`config.mk`:
```
export PLATFORM = ihp-sg13g2
export DESIGN_NAME = pwm_servo_capture
export DESIGN_NICKNAME = d
export VERILOG_FILES = /design/src/rtl/pwm_servo_capture.sv
export SDC_FILE = /design/constraint.sdc
export NUM_CORES = 1
export LEC_CHECK = 0
export BUFFER_PORTS_ARGS = -buffer_cell sg13g2_buf_4
export CAP_MARGIN = 20
export CORE_MARGIN = 20
export CORE_UTILIZATION = 64
export DETAILED_ROUTE_END_ITERATION = 6
export HOLD_SLACK_MARGIN = 0.15
export PLACE_DENSITY = 0.93
export RECOVER_POWER = 100
export SYNTH_ARGS = -nofsm -noshare
export SYNTH_HDL_FRONTEND = slang
export SYNTH_SLANG_ARGS = --single-unit
export TNS_END_PERCENT = 50
```
`constraint.sdc`:
```
create_clock -name clk -period 3.5 [get_ports clk]
set_input_delay 0.35 -clock clk [delete_from_list [all_inputs] [get_ports clk]]
set_output_delay 0.35 -clock clk [all_outputs]
set_load 0.005 [all_outputs]
```
`src/rtl/pwm_servo_capture.sv`:
```
// pwm_servo_capture: measures the high width and rise-to-rise period of a servo
// PWM input in prescaled ticks, qualifies each frame and reports the position.
module pwm_servo_capture #(
  parameter int unsigned TICK_MAX   = 269,
  parameter int unsigned WIDTH_MIN  = 50,
  parameter int unsigned WIDTH_MAX  = 250,
  parameter int unsigned PERIOD_MIN = 1800,
  parameter int unsigned PERIOD_MAX = 2200,
  parameter int unsigned TIMEOUT    = 3000
) (
  input  logic        clk,
  input  logic        rst,
  input  logic        pulse_in,
  output logic [15:0] width,
  output logic [15:0] period,
  output logic        valid,
  output logic        lock,
  output logic        err,
  output logic [7:0]  led
);

  localparam int TW = (TICK_MAX < 1) ? 1 : $clog2(TICK_MAX + 1);

  localparam logic [TW-1:0] TICK_LAST    = TW'(TICK_MAX);
  localparam logic [15:0]   WIDTH_MIN_16  = 16'(WIDTH_MIN);
  localparam logic [15:0]   WIDTH_MAX_16  = 16'(WIDTH_MAX);
  localparam logic [15:0]   PERIOD_MIN_16 = 16'(PERIOD_MIN);
  localparam logic [15:0]   PERIOD_MAX_16 = 16'(PERIOD_MAX);
  localparam logic [15:0]   TIMEOUT_16    = 16'(TIMEOUT);

  localparam logic [1:0] ST_SYNC      = 2'd0;
  localparam logic [1:0] ST_WAIT_RISE = 2'd1;
  localparam logic [1:0] ST_HIGH      = 2'd2;
  localparam logic [1:0] ST_LOW       = 2'd3;

  logic          sync1_q, sync1_d;
  logic          sync2_q, sync2_d;
  logic          sync3_q, sync3_d;
  logic          rise_q, rise_d;
  logic          fall_q, fall_d;
  logic [1:0]    prime_q, prime_d;
  logic [TW-1:0] tick_cnt_q, tick_cnt_d;
  logic [15:0]   w_cnt_q, w_cnt_d;
  logic [15:0]   p_cnt_q, p_cnt_d;
  logic [15:0]   w_cap_q, w_cap_d;
  logic [1:0]    state_q, state_d;
  logic [15:0]   width_q, width_d;
  logic [15:0]   period_q, period_d;
  logic          valid_q, valid_d;
  logic          lock_q, lock_d;
  logic          err_q, err_d;

  logic          tick;
  logic [15:0]   w_inc;
  logic [15:0]   p_inc;
  logic          frame_ok;

  // prime_q keeps SYNC from trusting the synchronizer until it holds real input samples
  always_comb begin
    sync1_d = pulse_in;
    sync2_d = sync1_q;
    sync3_d = sync2_q;
    rise_d  = sync2_q & ~sync3_q;
    fall_d  = ~sync2_q & sync3_q;
    prime_d = (prime_q == 2'd3) ? prime_q : prime_q + 2'd1;
  end

  assign tick = (tick_cnt_q == TICK_LAST);

  always_comb begin
    if (rise_q || tick) begin
      tick_cnt_d = '0;
    end else begin
      tick_cnt_d = tick_cnt_q + 1'b1;
    end
  end

  // The tick landing in the edge cycle is included, giving floor(cycles / tick period)
  assign w_inc = (tick && (w_cnt_q != 16'hFFFF)) ? w_cnt_q + 16'd1 : w_cnt_q;
  assign p_inc = (tick && (p_cnt_q != 16'hFFFF)) ? p_cnt_q + 16'd1 : p_cnt_q;

  assign frame_ok = (w_cap_q >= WIDTH_MIN_16) && (w_cap_q <= WIDTH_MAX_16) &&
                    (p_inc >= PERIOD_MIN_16) && (p_inc <= PERIOD_MAX_16);

  always_comb begin
    state_d  = state_q;
    w_cnt_d  = w_cnt_q;
    p_cnt_d  = p_cnt_q;
    w_cap_d  = w_cap_q;
    width_d  = width_q;
    period_d = period_q;
    lock_d   = lock_q;
    valid_d  = 1'b0;
    err_d    = 1'b0;

    case (state_q)
      ST_SYNC: begin
        if ((prime_q == 2'd3) && !sync2_q) begin
          state_d = ST_WAIT_RISE;
        end
      end

      ST_WAIT_RISE: begin
        if (rise_q) begin
          w_cnt_d = '0;
          p_cnt_d = '0;
          state_d = ST_HIGH;
        end
      end

      ST_HIGH: begin
        w_cnt_d = w_inc;
        p_cnt_d = p_inc;
        if (fall_q) begin
          w_cap_d = w_inc;
          state_d = ST_LOW;
        end
        if (p_inc >= TIMEOUT_16) begin
          err_d   = 1'b1;
          lock_d  = 1'b0;
          state_d = ST_SYNC;
        end
      end

      ST_LOW: begin
        p_cnt_d = p_inc;
        if (rise_q) begin
          if (frame_ok) begin
            width_d  = w_cap_q;
            period_d = p_inc;
            valid_d  = 1'b1;
            lock_d   = 1'b1;
          end else begin
            err_d  = 1'b1;
            lock_d = 1'b0;
          end
          w_cnt_d = '0;
          p_cnt_d = '0;
          state_d = ST_HIGH;
        end else if (p_inc >= TIMEOUT_16) begin
          err_d   = 1'b1;
          lock_d  = 1'b0;
          state_d = ST_SYNC;
        end
      end

      default: begin
        state_d = ST_SYNC;
      end
    endcase
  end

  always_ff @(posedge clk) begin
    if (rst) begin
      sync1_q    <= 1'b0;
      sync2_q    <= 1'b0;
      sync3_q    <= 1'b0;
      rise_q     <= 1'b0;
      fall_q     <= 1'b0;
      prime_q    <= 2'd0;
      tick_cnt_q <= '0;
      w_cnt_q    <= '0;
      p_cnt_q    <= '0;
      w_cap_q    <= '0;
      state_q    <= ST_SYNC;
      width_q    <= '0;
      period_q   <= '0;
      valid_q    <= 1'b0;
      lock_q     <= 1'b0;
      err_q      <= 1'b0;
    end else begin
      sync1_q    <= sync1_d;
      sync2_q    <= sync2_d;
      sync3_q    <= sync3_d;
      rise_q     <= rise_d;
      fall_q     <= fall_d;
      prime_q    <= prime_d;
      tick_cnt_q <= tick_cnt_d;
      w_cnt_q    <= w_cnt_d;
      p_cnt_q    <= p_cnt_d;
      w_cap_q    <= w_cap_d;
      state_q    <= state_d;
      width_q    <= width_d;
      period_q   <= period_d;
      valid_q    <= valid_d;
      lock_q     <= lock_d;
      err_q      <= err_d;
    end
  end

  assign width  = width_q;
  assign period = period_q;
  assign valid  = valid_q;
  assign lock   = lock_q;
  assign err    = err_q;
  assign led    = width_q[7:0];

endmodule

```
==> flow_summary.toml, run 1 <==
[route]
metal2_length_um = 9951
drtIter0Drc = 476
ant_nets = 0
metal3_length_um = 7615
vias_per_cell = 6.316
dr.pass1.iters = 5
post-route-drc-count = 0
wl_per_cell_um = 25.06
wl_metal4_um = 1123
routed_wl_um = 18740
route.vias.total = 4724

[clock_tree]
clock_latency_ns = 0.34
htree_num_levels = 4
cts.path.max_buffers = 2
root_buffer = "buf_4"
cts_resized = 0
cts.sink_count = 101
numCtsBuffers = 17
cts_tree = "built"
clk_pin_slew_ns = 0.04

[timing]
skew_ns = 0.003625
hold_violations = 0
fmax_mhz = 352.4
fin_crit_sh_pct = 81.08
rsz0062_at_grt = "false"
setup_violations = 0
finalSetupTns_ns = 0
worstMarginPinSlew_ns = 0.7445
slew_headroom_pct = 70.31
timing.final.crit_period_ns = 2.838
holdWs_ns = 0.2532
slew_violations = 0
drv_fanout = 1

[die]
ios = 46
fp.dieH_um = 164.5
die_w_um = 164.5
initial_utilization_pct = 65.97
fp-row-count = 32
coreArea_mm2 = 0.01504
dieArea_mm2 = 0.02706
tap_cells = 0

[global_route]
gr-total-overflow = 0
grt_usage_pct = 9.713
use_metal3_pct = 13.40
use_metal2_pct = 26.75
grt_max_degree = 17
top_usage_layer = "Metal2"
antenna_found_initial = 0
use_metal4_pct = 0.3229
grt_pass1_wl_um = 30220
grt_pass1_vias = 4582

[final_layout]
fin_nets = 742
final_util_pct = 75.80
fin_cells = 748
drive_above_1_share_pct = 2.674
antenna_cells = 0
area_growth_syn_to_layout_pct = 14.89
fillers = 567

[setup_path]
critPathMaxFanout = 8
cpMaxStageDelayCell = "nor4_1"
crit_type = "register to register"
start_kind = "register"
cpLargestDelayFamily = "simple AND/OR/NAND/NOR gates"
ff2ff_setup_slack_ns = 0.66
end_kind = "register"
crit_required_ns = 3.72
path_buf_inv = 1
arrival_ns = 3.06
worstPathCellList = "nand4_1 > nor4_1 > nand3_1 > a22oi_1 > a221oi_1 > nand2_1 > buf_1 > mux2_1"
critPathMaxStageDelay_ns = 0.65

[placement]
io_buffer_count = 45
place_inst = 719
hpwlAfterDp_um = 13460
gp_congestion = 0.4531

[yosys]
synthTopCellsByCount = "dfrbpq_1, nor2_1, buf_1"
synth-seq-cells = 101
yosysSeqAreaShare_pct = 49.87
yosys_warnings = 1
syn_area_mm2 = 0.009921
syn_inst = 600
synth_top_area_share_pct = 49.87
synth_ff_type = "dfrbpq_1"
synth_most_common_cell = "dfrbpq_1"
synth_area_leaders = "dfrbpq_1, nor2_1, mux2_1"
synth_top_area_cell = "dfrbpq_1"
syn_area_per_cell_um2 = 16.54
yosysUniqueCellTypes = 34

[pwr]
netSwitchingFraction_pct = 14.32
switching_power_w = 0.0003228
total_power_w = 0.002254
pwr-share-seq_pct = 69.7
p_int_w = 0.001931
peakVddDrop_uv = 2390
combPwrFrac_pct = 2.0
p_leak_nw = 301.0
power_frac_clock_pct = 28.4
powerDensity_mw_per_mm2 = 197.8

[outcome]
violations = "fanout limit"
status = "complete, but fails checks"

[flow_run]
maxCapViolCount = 0

[hold_path]
hold_path.class = "register to register"
[power by group through the flow]
| stage | logic [W] | registers, W | clock network (W) |
|---|---|---|---|
| after floorplan | 0.0000331 | 0.00159 | 0 |
| after global placement | 0.0000383 | 0.00159 | 0 |
| after detailed placement | 0.0000400 | 0.00159 | 0 |
| after CTS | 0.0000404 | 0.00157 | 0.000644 |
| after global routing | 0.0000499 | 0.00157 | 0.000686 |
| final | 0.0000442 | 0.00157 | 0.000639 |
[cell usage in the layout (no fill, tap or decap), drive strengths merged]
master / count
a21oi: 41
and2: 27
nand3b: 6
nor3: 27
dlygate4sd2: 40
nand2b: 2
nor4: 10
o21ai: 29
mux2: 22
tiehi: 101
nor2: 75
xor2: 19
a21o: 8
inv: 31
xnor2: 24
buf: 54
dfrbpq: 101
a22oi: 4
nand2: 30
nand3: 21
or3: 4
a221oi: 5
and4: 8
dlygate4sd3: 1
nand4: 14
or2: 4
and3: 6
nor2b: 31
or4: 3
[state kept, by name, indices dropped and copies added, names as in the netlist, 2 cells and up]
name,flops
period,16
w_cnt_q,16
width,16
prime_q,2
w_cap_q,16
tick_cnt_q,9
p_cnt_q,16
state_q,2
[final cells by class]
class / count / area, um2 / share of cell area [%]
timing repair buffer: 78 / 872.7 / 7.657
tie: 101 / 733.0 / 6.431
sequential: 101 / 4948 / 43.41
multi-input combinational: 420 / 4284 / 37.58
inverter: 20 / 108.9 / 0.9551
clock buffer: 17 / 391.9 / 3.438
clock inverter: 11 / 59.88 / 0.5253
[final timing paths]
path | endpoint | start | cells past startpoint
worst min register to register | rise_q$_SDFF_PP0_ | sync3_q$_SDFF_PP0_ | 1
worst min-delay path | rise_q$_SDFF_PP0_ | sync3_q$_SDFF_PP0_ | 1
worst max-delay path | period[7]$_SDFFE_PP0P_ | p_cnt_q[1]$_SDFFE_PP0P_ | 8
worst max register to register | period[7]$_SDFFE_PP0P_ | p_cnt_q[1]$_SDFFE_PP0P_ | 8
[what timing repair did]
action,4_1_cts,5_1_grt
endpoints found under the setup margin,0,0
hold buffers,0,1
hold endpoints to repair,0,1
setup buffers,0,0
[per-layer routing]
metal | share of wire (%) | up-vias
Metal5 | 0.29 | -
Metal4 | 6.0 | 9
Metal3 | 41 | 220
Metal2 | 53 | 2209
Metal1 | - | 2286
[logic make-up (layout without fill, tap and decap cells)]
| group | count (synthesis) | in the layout | synth area share [%] |
|---|---|---|---|
| muxes | 22 | 22 | 4.023 |
| and+or+nand+nor | 268 | 268 | 24.47 |
| other | 1 | 101 | 0.07315 |
| xor gates and xnor gates | 43 | 43 | 6.291 |
| DFF | 101 | 101 | 49.87 |
| buffers and inverters | 78 | 126 | 6.566 |
| AOI/OAI and AO/OA | 87 | 87 | 8.704 |
[through the flow]
step / setup WS [ns] / area (um2)
floorplan: 1.847 / 10650
global placement: 1.509 / 10990
detailed placement: 1.309 / 10990
CTS: 1.144 / 11440
global route: 0.4401 / 11400
finish: 0.6623 / 11400
Power figures use the tool's default switching activity.
==> inputs of run 2 (changes only) <==
- CORE_UTILIZATION: 64 -> 54
- PLACE_DENSITY: 0.93 -> 0.84
- clock period: 3.5 -> 2.28 ns (I/O delays scaled with it)
==> flow_summary.toml, run 2 (synthesized netlist as in run 1, its figures left out) <==
[outcome]
status = "complete, but fails checks"
violations = "fanout limit"

[final_layout]
drive_above_1_share_pct = 3.054
final_util_pct = 64.10
fillers = 859
area_growth_syn_to_layout_pct = 15.71
regArea_mm2 = 0.004948
layout_common_cells = "dfrbpq_1, tiehi, nor2_1"
multiInputGateArea_mm2 = 0.004298
fin_cells = 753
fin_nets = 747
antenna_cells = 0

[timing]
skew_ns = 0.005630
setup_violations = 0
finalSetupTns_ns = 0
holdWs_ns = 0.2599
fmax_mhz = 482.6
drv_fanout = 1
fin_crit_sh_pct = 90.89
slew_headroom_pct = 78.32
hold_violations = 0
worstMarginPinSlew_ns = 0.5437
rsz0062_at_grt = "false"
timing.final.crit_period_ns = 2.072
slew_violations = 0

[hold_path]
min_to = "rise_q$_SDFF_PP0_"
hold_start = "sync3_q$_SDFF_PP0_"
whs_path_depth = 1
hold_path.class = "register to register"

[placement]
gp_congestion = 0.5216
hpwlAfterDp_um = 13180
io_buffer_count = 45
place_inst = 722

[die]
fp.dieH_um = 175.5
coreArea_mm2 = 0.01791
fp-row-count = 35
die_w_um = 175.5
initial_utilization_pct = 55.40
ios = 46
dieArea_mm2 = 0.03082
tap_cells = 0

[global_route]
use_metal2_pct = 20.84
use_metal3_pct = 11.13
top_usage_layer = "Metal2"
grt_pass1_wl_um = 28010
grt_usage_pct = 7.713
grt_pass1_vias = 4483
gr-total-overflow = 0
antenna_found_initial = 0
grt_max_degree = 17
use_metal4_pct = 0.05888

[clock_tree]
cts.path.max_buffers = 2
htree_num_levels = 4
cts_tree = "built"
numCtsBuffers = 17
clock_latency_ns = 0.34
cts.sink_count = 101
root_buffer = "buf_4"
clk_pin_slew_ns = 0.04

[setup_path]
worstReg2RegEnd = "width[6]$_SDFFE_PP0P_"
arrival_ns = 2.29
crit_required_ns = 2.50
r2r_cells = 8
critPathMaxFanout = 8
crit_top_cell = "mux2_1"
cpLargestDelayFamily = "simple AND/OR/NAND/NOR gates"
path_buf_inv = 1
cpMaxStageDelayCell = "or4_1"
ff2ff_setup_slack_ns = 0.21
r2r_start = "tick_cnt_q[0]$_SDFF_PP0_"
worstPathCellList = "nand3b_1 > or4_1 > nor2_1 > mux2_1 > a221oi_1 > nand2_2 > buf_1 > mux2_1"
end_kind = "register"
critPathMaxStageDelay_ns = 0.29
start_kind = "register"
crit_type = "register to register"

[route]
routed_wl_um = 17040
dr.pass1.iters = 4
wl_per_cell_um = 22.63
vias_per_cell = 5.922
route.vias.total = 4459
ant_nets = 0
post-route-drc-count = 0
drtIter0Drc = 298

[flow_run]
maxCapViolCount = 0

[pwr]
powerDensity_mw_per_mm2 = 301.8
p_leak_nw = 459.0
peakVddDrop_uv = 3326
total_power_w = 0.003464
## run 2: changes by cell type in the layout (fill, tap and decap cells not counted)
cell and delta:
nor4_1 -1, buf_1 +1, dlygate4sd2_1 +2, nand2_1 -1, buf_4 +1, dlygate4sd3_1 +1, nand2_2 +1, nor4_2 +1
## run 2: final cells by class
type	count	area share (%)
clock inverters	11	0.5216
inverters	20	0.9483
tie cells	101	6.385
repair buffers	83	8.187
multi-input cells	420	37.44
clock buffers	17	3.414
flip-flops and latches	101	43.10
## run 2: metrics by stage
stage | cell area (um2) | worst slack (ns)
3_3_place_gp | 11010 | 0.3268
4_1_cts | 11500 | 0.1686
2_1_floorplan | 10650 | 0.6268
6_report | 11480 | 0.2078
3_5_place_dp | 11010 | 0.1930
5_1_grt | 11480 | 0.03504
## run 2: power breakdown
group / total, W / internal, W / switching (W)
Sequential: 0.00241 / 0.00241 / 0.00000592
Combinational: 0.0000679 / 0.0000156 / 0.0000522
Clock: 0.000985 / 0.000544 / 0.000440
## run 2: how the worst max path moves through the flow
| stage | startpoint | endpoint | slack (ns) | cells after the start |
|---|---|---|---|---|
| finish | tick_cnt_q[0]$_SDFF_PP0_ | width[6]$_SDFFE_PP0P_ | 0.21 | 8 |
| global route | tick_cnt_q[0]$_SDFF_PP0_ | width[0]$_SDFFE_PP0P_ | 0.04 | 9 |
| CTS | p_cnt_q[2]$_SDFFE_PP0P_ | width[4]$_SDFFE_PP0P_ | 0.17 | 8 |
| detailed placement | p_cnt_q[2]$_SDFFE_PP0P_ | width[5]$_SDFFE_PP0P_ | 0.19 | 8 |
| global placement | tick_cnt_q[1]$_SDFF_PP0_ | width[2]$_SDFFE_PP0P_ | 0.33 | 8 |
| floorplan | tick_cnt_q[1]$_SDFF_PP0_ | period[7]$_SDFFE_PP0P_ | 0.63 | 9 |
## run 2: metal layers
metal / vias up / wire length (um)
Metal1: 2291 / -
Metal2: 2037 / 9145
Metal3: 131 / 7235
Metal4: 0 / 657
Metal5: - / 0
## run 2: worst register-to-register path, delay by kind of cell, from the launching register on
kind / cells / stage delay [ns]
mux: 2 / 0.37
simple gates: 4 / 0.87
buf+inv: 1 / 0.22
flops: 1 / 0.23
compound gates: 1 / 0.27
## run 2: repair_timing
item                       CTS  global route
gates resized for setup      0             1
hold buffers                 2             0
setup buffers                0             1
hold endpoints to repair     2             0
setup endpoints to repair    0            16
==> inputs of run 3 (changes only) <==
- ABC_AREA: unset -> 1
==> flow_summary.toml, run 3 <==
[die]
fp.dieH_um = 173.2
initial_utilization_pct = 56.08
die_w_um = 173.2
dieArea_mm2 = 0.03001
fp-row-count = 34
ios = 46
coreArea_mm2 = 0.01709
tap_cells = 0

[pwr]
peakVddDrop_uv = 6663
p_leak_nw = 407.5
powerDensity_mw_per_mm2 = 301.7

[route]
routed_wl_um = 17170
wl_per_cell_um = 21.17
drtIter0Drc = 269
ant_nets = 0
post-route-drc-count = 0
route.vias.total = 4619
vias_per_cell = 5.695
dr.pass1.iters = 4

[placement]
io_buffer_count = 45
dp_slack_ns = -0.06615
gp_congestion = 0.5395
hpwlAfterDp_um = 13470

[setup_path]
r2r_cells = 18
start_kind = "register"
arrival_ns = 2.44
cpLargestDelayFamily = "simple AND/OR/NAND/NOR gates"
critPathMaxFanout = 8
critPathMaxStageDelay_ns = 0.23
crit_required_ns = 2.49
cpMaxStageDelayCell = "dfrbpq_1"
end_kind = "register"
crit_start = "tick_cnt_q[0]$_SDFF_PP0_"
crit_top_cell = "nand3_1"
r2r_start = "tick_cnt_q[0]$_SDFF_PP0_"
ff2ff_setup_slack_ns = 0.05
cp.depth = 18
worstPathCellList = "nand2_2 > nor2_2 > nand3_1 > buf_1 > nor3_2 > nand3_1 > xnor2_1 > nor2_2 > o21ai_1 > nand2_1 > nand2_2 > a21oi_2 > nand3_1 > buf_4 > buf_2 > buf_4 > nor2_1 > nor3_2"
endpoint = "period[5]$_SDFFE_PP0P_"
path_buf_inv = 4
crit_type = "register to register"
worstReg2RegEnd = "period[5]$_SDFFE_PP0P_"

[yosys]
synth_most_common_cell = "dfrbpq_1"
synth_area_leaders = "dfrbpq_1, nand2_1, nor2_1"
synth_ff_type = "dfrbpq_1"
syn_area_per_cell_um2 = 15.38
syn_inst = 623
yosysUniqueCellTypes = 31
synth_top_area_share_pct = 51.63
synthTopCellsByCount = "dfrbpq_1, nand2_1, nor2_1"
yosysSeqAreaShare_pct = 51.63
synth_top_area_cell = "dfrbpq_1"
synth-seq-cells = 101
syn_area_mm2 = 0.009584
yosys_warnings = 1

[clock_tree]
root_buffer = "buf_4"
clk_pin_slew_ns = 0.04
numCtsBuffers = 17
clock_latency_ns = 0.34
cts.sink_count = 101
htree_num_levels = 4
cts.path.max_buffers = 2
cts_tree = "built"

[timing]
hold_violations = 0
fin_crit_sh_pct = 97.84
slew_headroom_pct = 83.89
drv_fanout = 1
worstMarginPinSlew_ns = 0.4040
fmax_mhz = 448.3
setup_ws_ns = 0.04929
timing.final.crit_period_ns = 2.231
skew_ns = 0.004643
setup_violations = 0
slew_violations = 0

[final_layout]
final_util_pct = 67.28
drive_above_1_share_pct = 9.864
final_common_cell = "tiehi"
fin_nets = 805
antenna_cells = 0
layout_common_cells = "tiehi, dfrbpq_1, nand2_1"
area_growth_syn_to_layout_pct = 19.95

[global_route]
grt_max_degree = 17
grt_pass1_wl_um = 27300
grt_usage_pct = 7.633
gr-total-overflow = 0
antenna_found_initial = 0
grt_pass1_vias = 4527

[outcome]
status = "complete, but fails checks"
violations = "fanout limit"

[flow_run]
maxCapViolCount = 0

[hold_path]
hold_path.class = "register to register"
-- run 3: final cells by class --
| type | instances | area, um2 |
|---|---|---|
| Fill cell | 811 | 5592 |
| Sequential cell | 101 | 4950 |
| Multi-Input combinational cell | 415 | 3903 |
| Timing Repair Buffer | 95 | 1058 |
| Tie cell | 101 | 733.0 |
| Inverter | 71 | 401.0 |
| Clock buffer | 17 | 391.9 |
| Clock inverter | 11 | 59.88 |
-- run 3: worst min-delay path by stage --
stage,from,to,cells after the start
final,sync3_q$_SDFF_PP0_,rise_q$_SDFF_PP0_,1
after global routing,sync3_q$_SDFF_PP0_,rise_q$_SDFF_PP0_,1
after CTS,rst,tick_cnt_q[1]$_SDFF_PP0_,4
after detailed placement,sync3_q$_SDFF_PP0_,rise_q$_SDFF_PP0_,1
after global placement,sync3_q$_SDFF_PP0_,rise_q$_SDFF_PP0_,1
after floorplan,sync3_q$_SDFF_PP0_,rise_q$_SDFF_PP0_,1
-- run 3: metrics by stage --
stage / setup TNS (ns) / cell area, um2 / std cells / hold WS (ns) / total power, W
floorplan: 0 / 10310 / 723 / 0.2333 / 0.002491
global placement: 0 / 10910 / 771 / 0.2392 / 0.002505
detailed placement: -0.6537 / 10910 / 771 / 0.2452 / 0.002507
CTS: 0 / 11390 / 802 / 0.1684 / 0.003482
global route: -2.366 / 11500 / 811 / 0.2661 / 0.003555
finish: 0 / 11500 / 811 / 0.2603 / 0.003468
-- run 3: cell families (layout without fill, tap and decap cells) --
| kind of cell | Yosys count | count (layout) | synth area share, % |
|---|---|---|---|
| DFF | 101 | 101 | 51.63 |
| xor gates and xnor gates | 19 | 19 | 2.878 |
| other | 1 | 101 | 0.07573 |
| AOI/OAI and AO/OA | 86 | 86 | 8.534 |
| buffers and inverters | 106 | 194 | 7.800 |
| and+or+nand+nor | 310 | 310 | 29.08 |
-- run 3: worst reg2reg max path, delay by kind of cell (launching register included) --
kind                      cells  stage delay (ns)
and+or+nand+nor              11             1.09
buffers and inverters         4             0.42
DFF                           1             0.23
xor gates and xnor gates      1             0.21
AOI/OAI and AO/OA             2             0.15
-- run 3: where the power goes --
part	switching, W	internal [W]
sequential	0.00000615	0.00241
clock	0.000439	0.000544
combinational	0.0000558	0.0000164
-- run 3: per-layer routing --
metal	share of wire, %	routed length [um]	global-route usage (%)
Metal5	0.22	38	0
Metal4	5.8	996	0.2695
Metal3	41	7114	11.48
Metal2	53	9016	19.81
-- run 3: repair_timing --
action,CTS,global route
resized for setup,0,9
pin swaps,1,2
hold buffers,1,0
endpoints found under the hold margin,1,0
setup buffers,2,9
setup endpoints to repair,28,33
